$ cat config.mk
export PLATFORM = asap7
export DESIGN_NAME = spike_aer_encoder
export DESIGN_NICKNAME = d
export VERILOG_FILES = /design/src/rtl/spike_aer_encoder_pkg.sv /design/src/rtl/spike_aer_encoder_fifo.sv /design/src/rtl/spike_aer_encoder.sv
export SDC_FILE = /design/constraint.sdc
export NUM_CORES = 1
export LEC_CHECK = 0
export BUFFER_PORTS_ARGS = -buffer_cell BUFx2_ASAP7_75t_R
export CAP_MARGIN = 20
export CORE_MARGIN = 1.5
export CORE_UTILIZATION = 61
export CORNER = BC
export DETAILED_ROUTE_END_ITERATION = 10
export PLACE_DENSITY = 0.88
export SLEW_MARGIN = 20
export SYNTH_ARGS = -nofsm -noshare
export SYNTH_HDL_FRONTEND = slang
export SYNTH_SLANG_ARGS = --single-unit
$ cat constraint.sdc
# times in ps, capacitances in fF
create_clock -name clk -period 770 [get_ports clk]
set_input_delay 77 -clock clk [delete_from_list [all_inputs] [get_ports clk]]
set_output_delay 77 -clock clk [all_outputs]
set_load 0.5 [all_outputs]
$ cat src/rtl/spike_aer_encoder_pkg.sv
// Shared types and constants for the spike-to-AER encoder.
package lif_aer_pkg;

    localparam int DROP_CNT_W     = 16;
    localparam int AER_ADDR_MAX_W = 10;
    localparam int AER_TS_MAX_W   = 32;

    // Widest event record; instances carry only ADDR_W (+ TS_WIDTH) of it.
    typedef struct packed {
        logic [AER_TS_MAX_W-1:0]   ts;
        logic [AER_ADDR_MAX_W-1:0] addr;
    } aer_event_t;

    function automatic int addr_w(input int num_neurons);
        return (num_neurons < 2) ? 1 : $clog2(num_neurons);
    endfunction

endpackage

$ cat src/rtl/spike_aer_encoder_fifo.sv
// Event FIFO with registered output; occupancy includes the word held at the output.
module aer_event_fifo #(
    parameter int DEPTH = 8,
    parameter int WIDTH = 8
) (
    input  logic             clk_i,
    input  logic             rst_ni,
    input  logic             push_i,
    input  logic [WIDTH-1:0] din_i,
    input  logic             pop_i,
    output logic             full_o,
    output logic             empty_o,
    output logic             valid_o,
    output logic [WIDTH-1:0] dout_o
);
    localparam int PTR_W = $clog2(DEPTH);
    localparam int CNT_W = PTR_W + 1;

    logic [WIDTH-1:0] mem [DEPTH];
    logic [PTR_W-1:0] wr_ptr_q, wr_ptr_d;
    logic [PTR_W-1:0] rd_ptr_q, rd_ptr_d;
    logic [CNT_W-1:0] count_q, count_d, remain;
    logic             valid_q, valid_d;
    logic [WIDTH-1:0] dout_q;
    logic             do_push, do_pop;

    assign empty_o = (count_q == '0);
    assign full_o  = (count_q == CNT_W'(DEPTH));
    assign do_pop  = pop_i & valid_q;
    // A pop frees the slot on the same edge, so a full FIFO still takes a push.
    assign do_push = push_i & (~full_o | do_pop);

    always_comb begin
        wr_ptr_d = wr_ptr_q + PTR_W'(do_push);
        rd_ptr_d = rd_ptr_q + PTR_W'(do_pop);
        remain   = count_q - CNT_W'(do_pop);
        count_d  = remain + CNT_W'(do_push);
        valid_d  = (remain != '0);
    end

    always_ff @(posedge clk_i) begin
        if (do_push) begin
            mem[wr_ptr_q] <= din_i;
        end
    end

    // Only entries written before this edge are read, giving a two-edge push-to-valid path.
    always_ff @(posedge clk_i or negedge rst_ni) begin
        if (!rst_ni) begin
            wr_ptr_q <= '0;
            rd_ptr_q <= '0;
            count_q  <= '0;
            valid_q  <= 1'b0;
            dout_q   <= '0;
        end else begin
            wr_ptr_q <= wr_ptr_d;
            rd_ptr_q <= rd_ptr_d;
            count_q  <= count_d;
            valid_q  <= valid_d;
            if (valid_d) begin
                dout_q <= mem[rd_ptr_d];
            end
        end
    end

    assign valid_o = valid_q;
    assign dout_o  = dout_q;

endmodule

$ cat src/rtl/spike_aer_encoder.sv
// Spike-to-AER encoder: rising-edge detect, lowest-index arbiter, event FIFO.
// Define LIF_AER_TIMESTAMP_EN to add the timestamp counter and the aer_ts port.
module spike_aer_encoder
    import lif_aer_pkg::*;
#(
    parameter int  NUM_NEURONS = 16,
    parameter int  FIFO_DEPTH  = 8,
    parameter int  TS_WIDTH    = 16,
    localparam int ADDR_W      = addr_w(NUM_NEURONS)
) (
    input  logic                   clk,
    input  logic                   rst,
    input  logic [NUM_NEURONS-1:0] spike,
    output logic                   aer_valid,
    input  logic                   aer_ready,
    output logic [ADDR_W-1:0]      aer_addr,
`ifdef LIF_AER_TIMESTAMP_EN
    output logic [TS_WIDTH-1:0]    aer_ts,
`endif
    output logic [DROP_CNT_W-1:0]  drop_cnt,
    output logic                   overflow
);
`ifdef LIF_AER_TIMESTAMP_EN
    localparam bit TS_EN = 1'b1;
`else
    localparam bit TS_EN = 1'b0;
`endif
    localparam int EV_W   = ADDR_W + (TS_EN ? TS_WIDTH : 0);
    localparam int LOST_W = $clog2(NUM_NEURONS + 1);

    logic [NUM_NEURONS-1:0] spike_q, pending_q, pending_d;
    logic [NUM_NEURONS-1:0] rise, grant_vec, lost;
    logic [NUM_NEURONS:0]   any_below;
    logic [ADDR_W-1:0]      grant_addr;
    logic [LOST_W-1:0]      lost_cnt;
    logic [DROP_CNT_W:0]    drop_sum;
    logic [DROP_CNT_W-1:0]  drop_cnt_q, drop_cnt_d;
    logic                   overflow_q, overflow_d;
    logic                   fifo_full, fifo_empty, fifo_pop, can_grant, push;
    logic [EV_W-1:0]        push_ev, head_ev;

    assign rise      = spike & ~spike_q;
    assign fifo_pop  = aer_valid & aer_ready & ~fifo_empty;
    assign can_grant = ~fifo_full | fifo_pop;

    // Priority chain: a neuron wins only if no lower index is pending.
    genvar gi;
    assign any_below[0] = 1'b0;
    for (gi = 0; gi < NUM_NEURONS; gi++) begin : g_arb
        assign any_below[gi+1] = any_below[gi] | pending_q[gi];
        assign grant_vec[gi]   = can_grant & pending_q[gi] & ~any_below[gi];
    end
    assign push = can_grant & any_below[NUM_NEURONS];

    always_comb begin
        grant_addr = '0;
        for (int i = 0; i < NUM_NEURONS; i++) begin
            if (grant_vec[i]) begin
                grant_addr = ADDR_W'(i);
            end
        end
    end

    // A new edge on a still-pending neuron merges into the existing request.
    assign lost      = rise & pending_q & ~grant_vec;
    assign pending_d = (pending_q & ~grant_vec) | rise;

    always_comb begin
        lost_cnt = '0;
        for (int i = 0; i < NUM_NEURONS; i++) begin
            lost_cnt = lost_cnt + LOST_W'(lost[i]);
        end
        drop_sum   = {1'b0, drop_cnt_q} + (DROP_CNT_W + 1)'(lost_cnt);
        drop_cnt_d = drop_sum[DROP_CNT_W] ? '1 : drop_sum[DROP_CNT_W-1:0];
        overflow_d = overflow_q | (|lost);
    end

    always_ff @(posedge clk or negedge rst) begin
        if (!rst) begin
            spike_q    <= '0;
            pending_q  <= '0;
            drop_cnt_q <= '0;
            overflow_q <= 1'b0;
        end else begin
            spike_q    <= spike;
            pending_q  <= pending_d;
            drop_cnt_q <= drop_cnt_d;
            overflow_q <= overflow_d;
        end
    end

`ifdef LIF_AER_TIMESTAMP_EN
    logic [TS_WIDTH-1:0] ts_q;

    always_ff @(posedge clk or negedge rst) begin
        if (!rst) begin
            ts_q <= '0;
        end else begin
            ts_q <= ts_q + TS_WIDTH'(1);
        end
    end

    assign push_ev  = {ts_q, grant_addr};
    assign aer_addr = head_ev[ADDR_W-1:0];
    assign aer_ts   = head_ev[EV_W-1:ADDR_W];
`else
    assign push_ev  = grant_addr;
    assign aer_addr = head_ev;
`endif

    aer_event_fifo #(
        .DEPTH (FIFO_DEPTH),
        .WIDTH (EV_W)
    ) u_fifo (
        .clk_i   (clk),
        .rst_ni  (rst),
        .push_i  (push),
        .din_i   (push_ev),
        .pop_i   (fifo_pop),
        .full_o  (fifo_full),
        .empty_o (fifo_empty),
        .valid_o (aer_valid),
        .dout_o  (head_ev)
    );

    assign drop_cnt = drop_cnt_q;
    assign overflow = overflow_q;

endmodule

==> results of run 1 <==
[worst max-delay path by stage]
stage                            from                      to  slack, ps  cells after the start
4_1_cts        pending_q[0]$_DFF_PN0_   drop_cnt[3]$_DFF_PN0_         93                     19
3_5_place_dp                aer_ready   drop_cnt[4]$_DFF_PN0_         66                     21
2_1_floorplan               aer_ready  drop_cnt[10]$_DFF_PN0_        120                     24
6_report       pending_q[0]$_DFF_PN0_   drop_cnt[3]$_DFF_PN0_         88                     19
5_1_grt        pending_q[0]$_DFF_PN0_   drop_cnt[3]$_DFF_PN0_         67                     19
3_3_place_gp                aer_ready   drop_cnt[4]$_DFF_PN0_         88                     21
[per-layer routing]
| metal | GRT usage (%) | up-vias | wire (um) |
|---|---|---|---|
| M1 | - | 1938 | - |
| M2 | 18.1 | 2863 | 475 |
| M3 | 17.5 | 341 | 730 |
| M4 | 2.23 | 38 | 143 |
| M5 | 2.64 | 0 | 38 |
| M6 | 0 | 0 | 0 |
| M7 | 0 | - | 0 |
[cells in the mapped netlist (18+ instances only)]
master	number	area, um2
DFFASRHQNx1	64	24.3
NAND2x1	63	5.51
OR3x1	27	2.36
OR2x2	19	1.66
OA21x2	44	4.49
AND3x1	19	1.66
AO21x1	21	1.84
OAI21x1	18	2.10
INVx1	68	2.97
DFFHQNx1	32	9.33
[through the flow]
| step | worst slack (ps) | hold slack (ps) | cell area [um2] | utilization, % |
|---|---|---|---|---|
| after floorplan | 120 | 37.2 | 80.9 | - |
| after global placement | 88.3 | 38.3 | 83.4 | 66.7 |
| after detailed placement | 65.9 | 39.0 | 83.4 | 66.7 |
| after CTS | 93.4 | 24.8 | 85.3 | 68.3 |
| after global routing | 66.9 | 22.4 | 85.3 | 68.3 |
| final | 87.6 | 25.4 | 85.3 | 68.3 |
[flip-flops by register name, summed over array words and instances (netlist names)]
register         flops
u_fifo.mem          32
drop_cnt            16
pending_q           16
spike_q             16
u_fifo.count_q       4
u_fifo.dout_o        4
u_fifo.rd_ptr_q      3
u_fifo.wr_ptr_q      3
overflow             1
u_fifo.valid_o       1
[power breakdown]
| part | leakage [uW] | total [uW] | internal [uW] | switching, uW |
|---|---|---|---|---|
| clock network | 0.00160 | 122 | 58.2 | 63.6 |
| logic | 0.0318 | 506 | 283 | 223 |
| registers | 0.0126 | 376 | 292 | 84.3 |
[cell type report]
| class | count | area share, % |
|---|---|---|
| Clock buffer | 13 | 2.02 |
| Clock inverter | 3 | 0.290 |
| Inverter | 69 | 3.55 |
| Multi-Input combinational cell | 351 | 45.3 |
| Sequential cell | 96 | 39.4 |
| Tap cell | 82 | 2.80 |
| Tie cell | 64 | 3.28 |
| Timing Repair Buffer | 40 | 3.42 |
[cells by family after synthesis]
| logic type | Yosys count | share of synthesized area [%] |
|---|---|---|
| and+or+nand+nor | 182 | 21.6 |
| AOI/OAI and AO/OA | 137 | 20.8 |
| buffers and inverters | 99 | 7.47 |
| DFF | 96 | 43.0 |
| xor gates and xnor gates | 16 | 3.29 |
| adders and majority gates | 16 | 3.81 |
| other | 1 | 0.0560 |
==> summary.txt, run 1 <==
Synth
  – Avg Cell Area, Syn: 0.143 um2
  – Mapped Area: just under 80 um2
  – Cell variety after synth: 47
  – Syn Inst Count: 547
  – Share of synthesized registers carrying an async set or reset: roughly two thirds
  – Post-synthesis register bit count: 96
  – Yosys warnings: 1
  – Ys flop type: DFFASRHQNx1
  – Sequential share of the synthesized area: between 40% and 50%

Global routing
  – Total GRT Usage: 8.30%
  – Vias in the first global route: 4843
  – Largest net degree at the start of global routing: 65
  – First-pass GRT wire length: 2270 um
  – Grt ovf: 0

Timing
  – Slew @ Worst Pin: 228 ps
  – Final worst path period need: 682 ps
  – Period utilisation layout: between 80% and 90%
  – Max Clock Freq: about 1500 MHz
  – RSZ-0062 raised after global routing: no
  – Worst Skew: 3.46 ps
  – Relative slew slack: 28.9%
  – Setup-failing EPs final: 0
  – Setup TNS: 0 ps
  – Hold Vio Cnt, Final: 0
  – Final Max Tran Viols: 0

Route
  – Via density: around 7.2
  – Total Wirelength: between 1000 and 1500 um
  – First-pass detailed-route iteration total: 4
  – Vias: between 5000 and 6000
  – Iter 0 DRT Violations: about 130
  – DRC: 0
  – DRT antenna net count: 0
  – Avg WL per Cell: 1.93 um

Setup path
  – Setup CP Type: reg -> reg
  – Worst Path Buf+Inv: 3
  – Arr. time, crit path: 719 ps
  – CP Capture Type: flop
  – R2R depth: 19
  – Cell breakdown of the critical path: AND5x2, OA211x2, NAND2x1, AND4x1, FAx1, INVx1, FAx1, FAx1, FAx1, INVx1, FAx1, FAx1, INVx1, MAJx2, OR4x1, AND4x1, OR3x1, NOR2x1, OR2x2
  – CP required: 806 ps
  – Reg2reg setup slack: about 88 ps
  – Crit-path max FO: 14
  – Worst path max stage delay: 63 ps
  – Critical path's slowest cell: DFFASRHQNx1
  – Crit Reg-Reg Startpoint: pending_q[0]$_DFF_PN0_
  – Crit Reg-Reg Endpoint: drop_cnt[3]$_DFF_PN0_
  – Crit-path most repeated cell: FAx1
  – Top delay family on crit path: adder cells
  – Crit path launch type: flop

Placed design
  – Gpl congestion: 0.560
  – PortBufs: 40
  – Placed insts: roughly 700
  – HPWL Detailed: 1070 um

Floorplan
  – DIE AREA: 205 um2
  – Site Rows: 41
  – Die X: around 14 um
  – Die height: 14.3 um
  – # IOs: 41
  – Starting density of the core: 62.5%
  – Core area: 125 um2

Min path
  – Worst Hold End: spike_q[13]$_DFF_PN0_
  – Hold WC Path Type: in -> reg
  – Hold Path Depth: 1
  – HP Start: spike[13]

Flow run
  – Max cap viols: 0

Cells and area
  – Layout cell share with drive strength beyond 1: between 20% and 30%
  – Nets: between 600 and 700
  – Commonest cells after routing, fill and taps aside: INVx1 (68), DFFASRHQNx1 (64), TIEHIx1 (64)
  – Filler cells: 607
  – Most common cell after layout, fill and taps aside: INVx1
  – Register area: roughly 34 um2
  – Area delta synth->final: 9.26%
  – Layout Cells excl Fill: 718
  – ANT cells: 0
  – Multi-input gate area: 38.6 um2

Pwr
  – Pwr Total: 1000 uW
  – Leakage power: 0.0459 uW
  – PD cells: between 10000 and 15000 nW/um2
  – Worst IR Drop VDD: 7180 uV

Clock network
  – Hold buffer count at cts: 0
  – Num CTS Buffers: 9
  – Post-CTS Setup Inserts: 0
  – CTS tree: built
  – Post-CTS Resized: 0
  – H-tree Lvls: 3
  – Clock Pin Slew Worst Setup and Hold Paths: 21 ps
  – Clock Tree Root: BUFx4
  – Clock latency on the worst-skew pair: 49 ps
  – Sink Count: 96
  – CTS Buffer Depth: 2

Status
  – Status: finished clean
Note: power is estimated with default switching activity, not from simulation.
==> run 2: changes to the inputs <==
--- a/config.mk
+++ b/config.mk
@@ -11,7 +11,8 @@
 export CORE_UTILIZATION = 61
 export CORNER = BC
 export DETAILED_ROUTE_END_ITERATION = 10
-export PLACE_DENSITY = 0.88
+export PLACE_DENSITY = 0.82
+export REMOVE_ABC_BUFFERS = 1
 export SLEW_MARGIN = 20
 export SYNTH_ARGS = -nofsm -noshare
 export SYNTH_HDL_FRONTEND = slang
==> run 2 against run 1 <==
Against the previous run: clock power down 7%; clock skew rose by 0.27 ps; critical path depth unchanged; final cell count did not move; sequential cell count stayed put; worst hold slack gained 0.46 ps; global-route usage fell by 0.20 points; core utilization decreased by 0.15 points; setup slack better by 5.7 ps; die area stayed put; sequential power is essentially flat; via count decreased by 0.98%; critical path type unchanged; largest cell class unchanged; largest power group unchanged.
==> summary.txt, run 2 (synthesis results as in run 1) <==
Cells and area
  – Max FFs per register: 32
  – Largest Register: u_fifo.mem
  – Layout Cells excl Fill: 718
  – Area delta synth->final: 9.02%
  – Finished Core Util: 68.2%
  – Filler cells: approximately 640
  – Layout cell share with drive strength beyond 1: roughly 29%
  – Nets: approximately 660
  – Most common cell after layout, fill and taps aside: INVx1
  – Commonest cells after routing, fill and taps aside: INVx1 (68), DFFASRHQNx1 (64), TIEHIx1 (64)
  – ANT cells: 0
  – Final instance area: 85.1 um2

Pwr
  – Sequential power share: around 38%
  – Comb pwr share: 50.8%
  – PD cells: between 10000 and 15000 nW/um2
  – Switching share of power: 36.9%
  – Leakage power: 0.0457 uW
  – Clock network fraction of design power: 11.4%
  – Net load switching power: 367 uW
  – Worst IR Drop VDD: 5200 uV
  – Cell-internal power: roughly 630 uW

Global routing
  – M4 track demand over resource: 2.17%
  – Grt ovf: 0
  – Total GRT Usage: 8.10%
  – First-pass GRT wire length: roughly 2200 um
  – M3 Usage GRT: 16.6%
  – Vias in the first global route: 4773
  – Busiest metal layer after global routing: M2
  – Largest net degree at the start of global routing: 65
  – GR Util M2: 18.3%

Floorplan
  – Site Rows: 41
  – Starting density of the core: a little over three fifths
  – Die height: 14.3 um
  – # IOs: 41
  – DIE AREA: 205 um2
  – Die X: between 10 and 15 um
  – Core area: approximately 120 um2

Clock network
  – Hold buffer count at cts: 0
  – H-tree Lvls: 3
  – CTS Buffer Depth: 2
  – Sink Count: 96
  – Num CTS Buffers: 9
  – Clock latency on the worst-skew pair: 49 ps
  – Post-CTS Setup Inserts: 0
  – Clock Tree Root: BUFx4
  – Clock Pin Slew Worst Setup and Hold Paths: between 20 and 25 ps
  – Post-CTS Resized: 0
  – CTS tree: built

Timing
  – Final worst path period need: 677 ps
  – Hold Vio Cnt, Final: 0
  – Max Clock Freq: 1480 MHz
  – Worst Skew: approximately 3.7 ps
  – Slew @ Worst Pin: ~220 ps
  – Period utilisation layout: 87.9%
  – Setup TNS: 0 ps
  – Setup ws final: 93.4 ps
  – Setup-failing EPs final: 0
  – Final Max Tran Viols: 0
  – Relative slew slack: 32.3%
  – RSZ-0062 raised after global routing: no

Route
  – Total Wirelength: 1330 um
  – Vias: 5129
  – DRT antenna net count: 0
  – DRC: 0
  – First-pass detailed-route iteration total: 4
  – Via density: just over 7
  – Avg WL per Cell: 1.85 um
  – Iter 0 DRT Violations: 108

Placed design
  – Dpl ws: 73.5 ps
  – Placed cell areas: 83.4 um2
  – PortBufs: 40
  – Gpl congestion: between 0.5 and 0.6
  – Placed insts: 702
  – HPWL Detailed: 1020 um

Setup path
  – Arr. time, crit path: 713 ps
  – CP Capture Type: flop
  – CP required: 807 ps
  – Crit path launch type: flop
  – Setup CP Type: reg -> reg
  – Crit-path max FO: 14

Min path
  – Hold WC Path Type: in -> reg

Status
  – Status: finished clean

Flow run
  – Max cap viols: 0
==> run 2: cell count changes in the layout (fill, tap and decap cells not counted) <==
cell,previous run,this run
BUFx4f,1,2
BUFx24,1,0
INVx5,1,0
BUFx12,0,1
==> run 2: final timing paths <==
check,start,end,slack (ps),depth (start not counted)
max,pending_q[0]$_DFF_PN0_,drop_cnt[5]$_DFF_PN0_,93,19
min,spike[13],spike_q[13]$_DFF_PN0_,26,1
max reg2reg,pending_q[0]$_DFF_PN0_,drop_cnt[5]$_DFF_PN0_,93,19
min reg2reg,u_fifo.dout_o[1]$_DFFE_PN0P_,u_fifo.dout_o[1]$_DFFE_PN0P_,39,1
max in group asynchronous,rst,spike_q[14]$_DFF_PN0_,659,1
min in group asynchronous,rst,u_fifo.dout_o[2]$_DFFE_PN0P_,69,1
==> run 2: critical path, stage by stage (launching register included) <==
cell         delay (ps)
DFFASRHQNx1          63
AND5x2               37
OA211x2              46
NAND2x1              16
AND4x1               30
FAx1                 37
INVx1                13
FAx1                 48
FAx1                 59
FAx1                 57
INVx1                16
FAx1                 26
FAx1                 29
INVx1                12
MAJx2                25
OR4x1                27
AND4x1               17
OR3x1                38
NOR2x1               34
OR2x2                24
==> run 2: power groups by stage <==
stage               clock [uW]  combinational, uW  sequential (uW)
floorplan                    0                446              370
global placement             0                496              380
finish                     113                505              376
global route               120                526              382
detailed placement           0                504              381
CTS                        115                506              376
==> run 2: metal layers <==
layer,vias up,wire [um]
M1,1938,-
M2,2867,487
M3,291,684
M4,33,124
M5,0,33
M6,0,0
M7,-,0
==> run 2: final cells by class <==
class                   count  area, um2  share of cell area [%]
multi-input cells         351       38.6                    45.4
flip-flops and latches     96       33.6                    39.5
inverters                  69       3.03                    3.56
repair buffers             40       2.92                    3.42
tie cells                  64       2.80                    3.29
well taps                  82       2.39                    2.81
clock buffers              14       1.63                    1.92
clock inverters             2      0.146                   0.171
==> run 2: metrics by stage <==
step,power (uW),hold WS (ps)
global route,1030,21.8
floorplan,815,37.2
detailed placement,886,39.0
global placement,877,38.5
finish,994,25.9
CTS,996,24.0
==> run 3: changes to the inputs <==
--- a/config.mk
+++ b/config.mk
@@ -8,10 +8,10 @@
 export BUFFER_PORTS_ARGS = -buffer_cell BUFx2_ASAP7_75t_R
 export CAP_MARGIN = 20
 export CORE_MARGIN = 1.5
-export CORE_UTILIZATION = 61
+export CORE_UTILIZATION = 55
 export CORNER = BC
 export DETAILED_ROUTE_END_ITERATION = 10
-export PLACE_DENSITY = 0.82
+export PLACE_DENSITY = 0.78
 export REMOVE_ABC_BUFFERS = 1
 export SLEW_MARGIN = 20
 export SYNTH_ARGS = -nofsm -noshare
==> constraint.sdc (replaced) <==
# times in ps, capacitances in fF
create_clock -name clk -period 564 [get_ports clk]
set_input_delay 56.4 -clock clk [delete_from_list [all_inputs] [get_ports clk]]
set_output_delay 56.4 -clock clk [all_outputs]
set_load 0.5 [all_outputs]
==> run 3 against run 2 <==
Against the previous run: the flow now finishes with violations (negative setup slack); sequential cell count unchanged; clock power increased by 74%; critical path type unchanged; global-route usage decreased by 0.32 points; combinational power increased by 48%; die area grew 8.6%; setup slack worse by 120 ps; clock-buffer cell count decreased by 1; routed wire length up 6.7%; largest cell class unchanged; cell area up 6.7%; maximum frequency is 15% higher; register-to-register slack worse by 120 ps; highest routed layer unchanged.
==> summary.txt, run 3 (synthesis results as in run 1) <==
Status
  – Status: finished, violations left
  – Failing checks: negative setup slack

Route
  – Total Wirelength: 1420 um
  – DRT antenna net count: 0
  – Iter 0 DRT Violations: 200
  – DRC: 0
  – First-pass detailed-route iteration total: 4
  – Via density: 6.94
  – Vias: 5383
  – Avg WL per Cell: 1.83 um

Global routing
  – Vias in the first global route: 5056
  – Total GRT Usage: between 7 and 8%
  – First-pass GRT wire length: between 2000 and 2500 um
  – Grt ovf: 0
  – Largest net degree at the start of global routing: between 60 and 70

Setup path
  – Worst path max stage delay: 49 ps
  – CP Capture Type: flop
  – Crit-path max FO: 9
  – Cell breakdown of the critical path: AND5x2, OA211x2, NAND2x1, AND4x1, FAx1, INVx1, FAx1, BUFx3, FAx1, FAx1, INVx1, FAx1, FAx1, INVx1, MAJx2, OR4x1, AND4x1, OR3x1, NOR2x1, BUFx6f, OR2x2
  – Setup CP Type: reg -> reg
  – Crit-path most repeated cell: FAx1
  – Critical path's slowest cell: FAx1
  – Crit path launch type: flop
  – Worst Path Buf+Inv: 5
  – Arr. time, crit path: 626 ps
  – Top delay family on crit path: adder cells
  – CP required: 602 ps

Timing
  – Final worst path period need: 588 ps
  – Worst Skew: 4.06 ps
  – Period utilisation layout: 104%
  – Setup ws final: -24.0 ps
  – Setup-failing EPs final: 16
  – Slew @ Worst Pin: between 200 and 300 ps
  – Hold Vio Cnt, Final: 0
  – RSZ-0062 raised after global routing: yes
  – Max Clock Freq: 1700 MHz
  – Final Max Tran Viols: 0
  – Relative slew slack: a little over a fifth

Clock network
  – Num CTS Buffers: 9
  – CTS Buffer Depth: 2
  – Clock Tree Root: BUFx4
  – Hold buffer count at cts: 0
  – CTS tree: built
  – H-tree Lvls: 3
  – Clock latency on the worst-skew pair: 51 ps
  – Sink Count: 96
  – Clock Pin Slew Worst Setup and Hold Paths: 23 ps

Floorplan
  – Starting density of the core: ~57%
  – Die X: roughly 15 um
  – # IOs: 41
  – Core area: about 140 um2
  – Site Rows: 43
  – DIE AREA: 222 um2
  – Die height: 14.9 um

Cells and area
  – Commonest cells after routing, fill and taps aside: INVx1 (68), DFFASRHQNx1 (64), TIEHIx1 (64)
  – Area delta synth->final: 16.3%
  – Max FFs per register: 32
  – Largest Register: u_fifo.mem
  – ANT cells: 0
  – Filler cells: 710
  – Layout cell share with drive strength beyond 1: 34.9%
  – Nets: 716
  – Most common cell after layout, fill and taps aside: INVx1

Flow run
  – Max cap viols: 0

Pwr
  – Worst IR Drop VDD: 4200 uV
  – Leakage power: 0.0526 uW
  – PD cells: 15900 nW/um2
  – Pwr Total: 1440 uW

Min path
  – Hold WC Path Type: in -> reg

Placed design
  – Gpl congestion: 0.556
  – HPWL Detailed: between 1000 and 1500 um
  – PortBufs: 40
  – Dpl ws: -49.1 ps
## run 3: changes by cell type in the layout (fill, tap and decap cells not counted), sizes merged
| cell | change |
|---|---|
| INV | +1 |
| BUF | +53 |
## run 3: power by group
part           switching, uW  internal (uW)  total, uW
combinational            322            424        745
clock                   91.7            105        197
sequential               103            399        502
## run 3: worst register-to-register path, delay by kind of cell (launching register included)
| kind | cells | stage delay, ps |
|---|---|---|
| AO/OA/AOI/OAI | 1 | 35 |
| flip-flops | 1 | 49 |
| buffers and inverters | 5 | 77 |
| AND/OR/NAND/NOR | 8 | 177 |
| adder cells (fa/ha/maj) | 7 | 238 |
## run 3: timing repair
action / in CTS / in global routing
gates resized for setup: 1 / 0
gates cloned: 0 / 0
setup buffers: 5 / 6
pin swaps: 16 / 4
setup endpoints to repair: 16 / 16
## run 3: area by class of cell
class	instances	area (um2)	share of cell area, %
Clock buffer	13	2.14	2.36
Timing Repair Buffer	94	7.81	8.60
Clock inverter	3	0.292	0.321
Tap cell	86	2.51	2.76
Tie cell	64	2.80	3.08
Sequential cell	96	33.6	37.0
Inverter	69	3.03	3.34
Multi-Input combinational cell	351	38.7	42.6
## run 3: through the flow
stage | area [um2] | cells | hold WS, ps | setup TNS (ps) | utilization, %
2_1_floorplan | 78.1 | 580 | 37.2 | -875 | -
3_3_place_gp | 87.4 | 749 | 38.6 | -604 | 63.3
5_1_grt | 90.8 | 776 | 1.11 | -646 | 65.9
6_report | 90.8 | 776 | 3.97 | -355 | 65.9
3_5_place_dp | 87.4 | 749 | 38.6 | -734 | 63.3
4_1_cts | 90.3 | 770 | 2.46 | -248 | 65.5
## run 3: routing by layer
layer / GRT usage (%) / wire [um]
M2: 17.0 / 511
M3: 16.4 / 739
M4: 2.34 / 137
M5: 2.08 / 32
M6: 0 / 0
M7: 0 / 0
## run 3: worst paths after layout
kind / from / endpoint / slack [ps] / depth (start not counted)
setup / recovery: pending_q[4]$_DFF_PN0_ / drop_cnt[10]$_DFF_PN0_ / -24 / 21
hold / removal: spike[7] / spike_q[7]$_DFF_PN0_ / 4 / 1
setup reg to reg: pending_q[4]$_DFF_PN0_ / drop_cnt[10]$_DFF_PN0_ / -24 / 21
hold reg to reg: u_fifo.dout_o[1]$_DFFE_PN0P_ / u_fifo.dout_o[1]$_DFFE_PN0P_ / 39 / 1
max in group asynchronous: rst / drop_cnt[15]$_DFF_PN0_ / 465 / 1
min in group asynchronous: rst / u_fifo.dout_o[0]$_DFFE_PN0P_ / 40 / 1
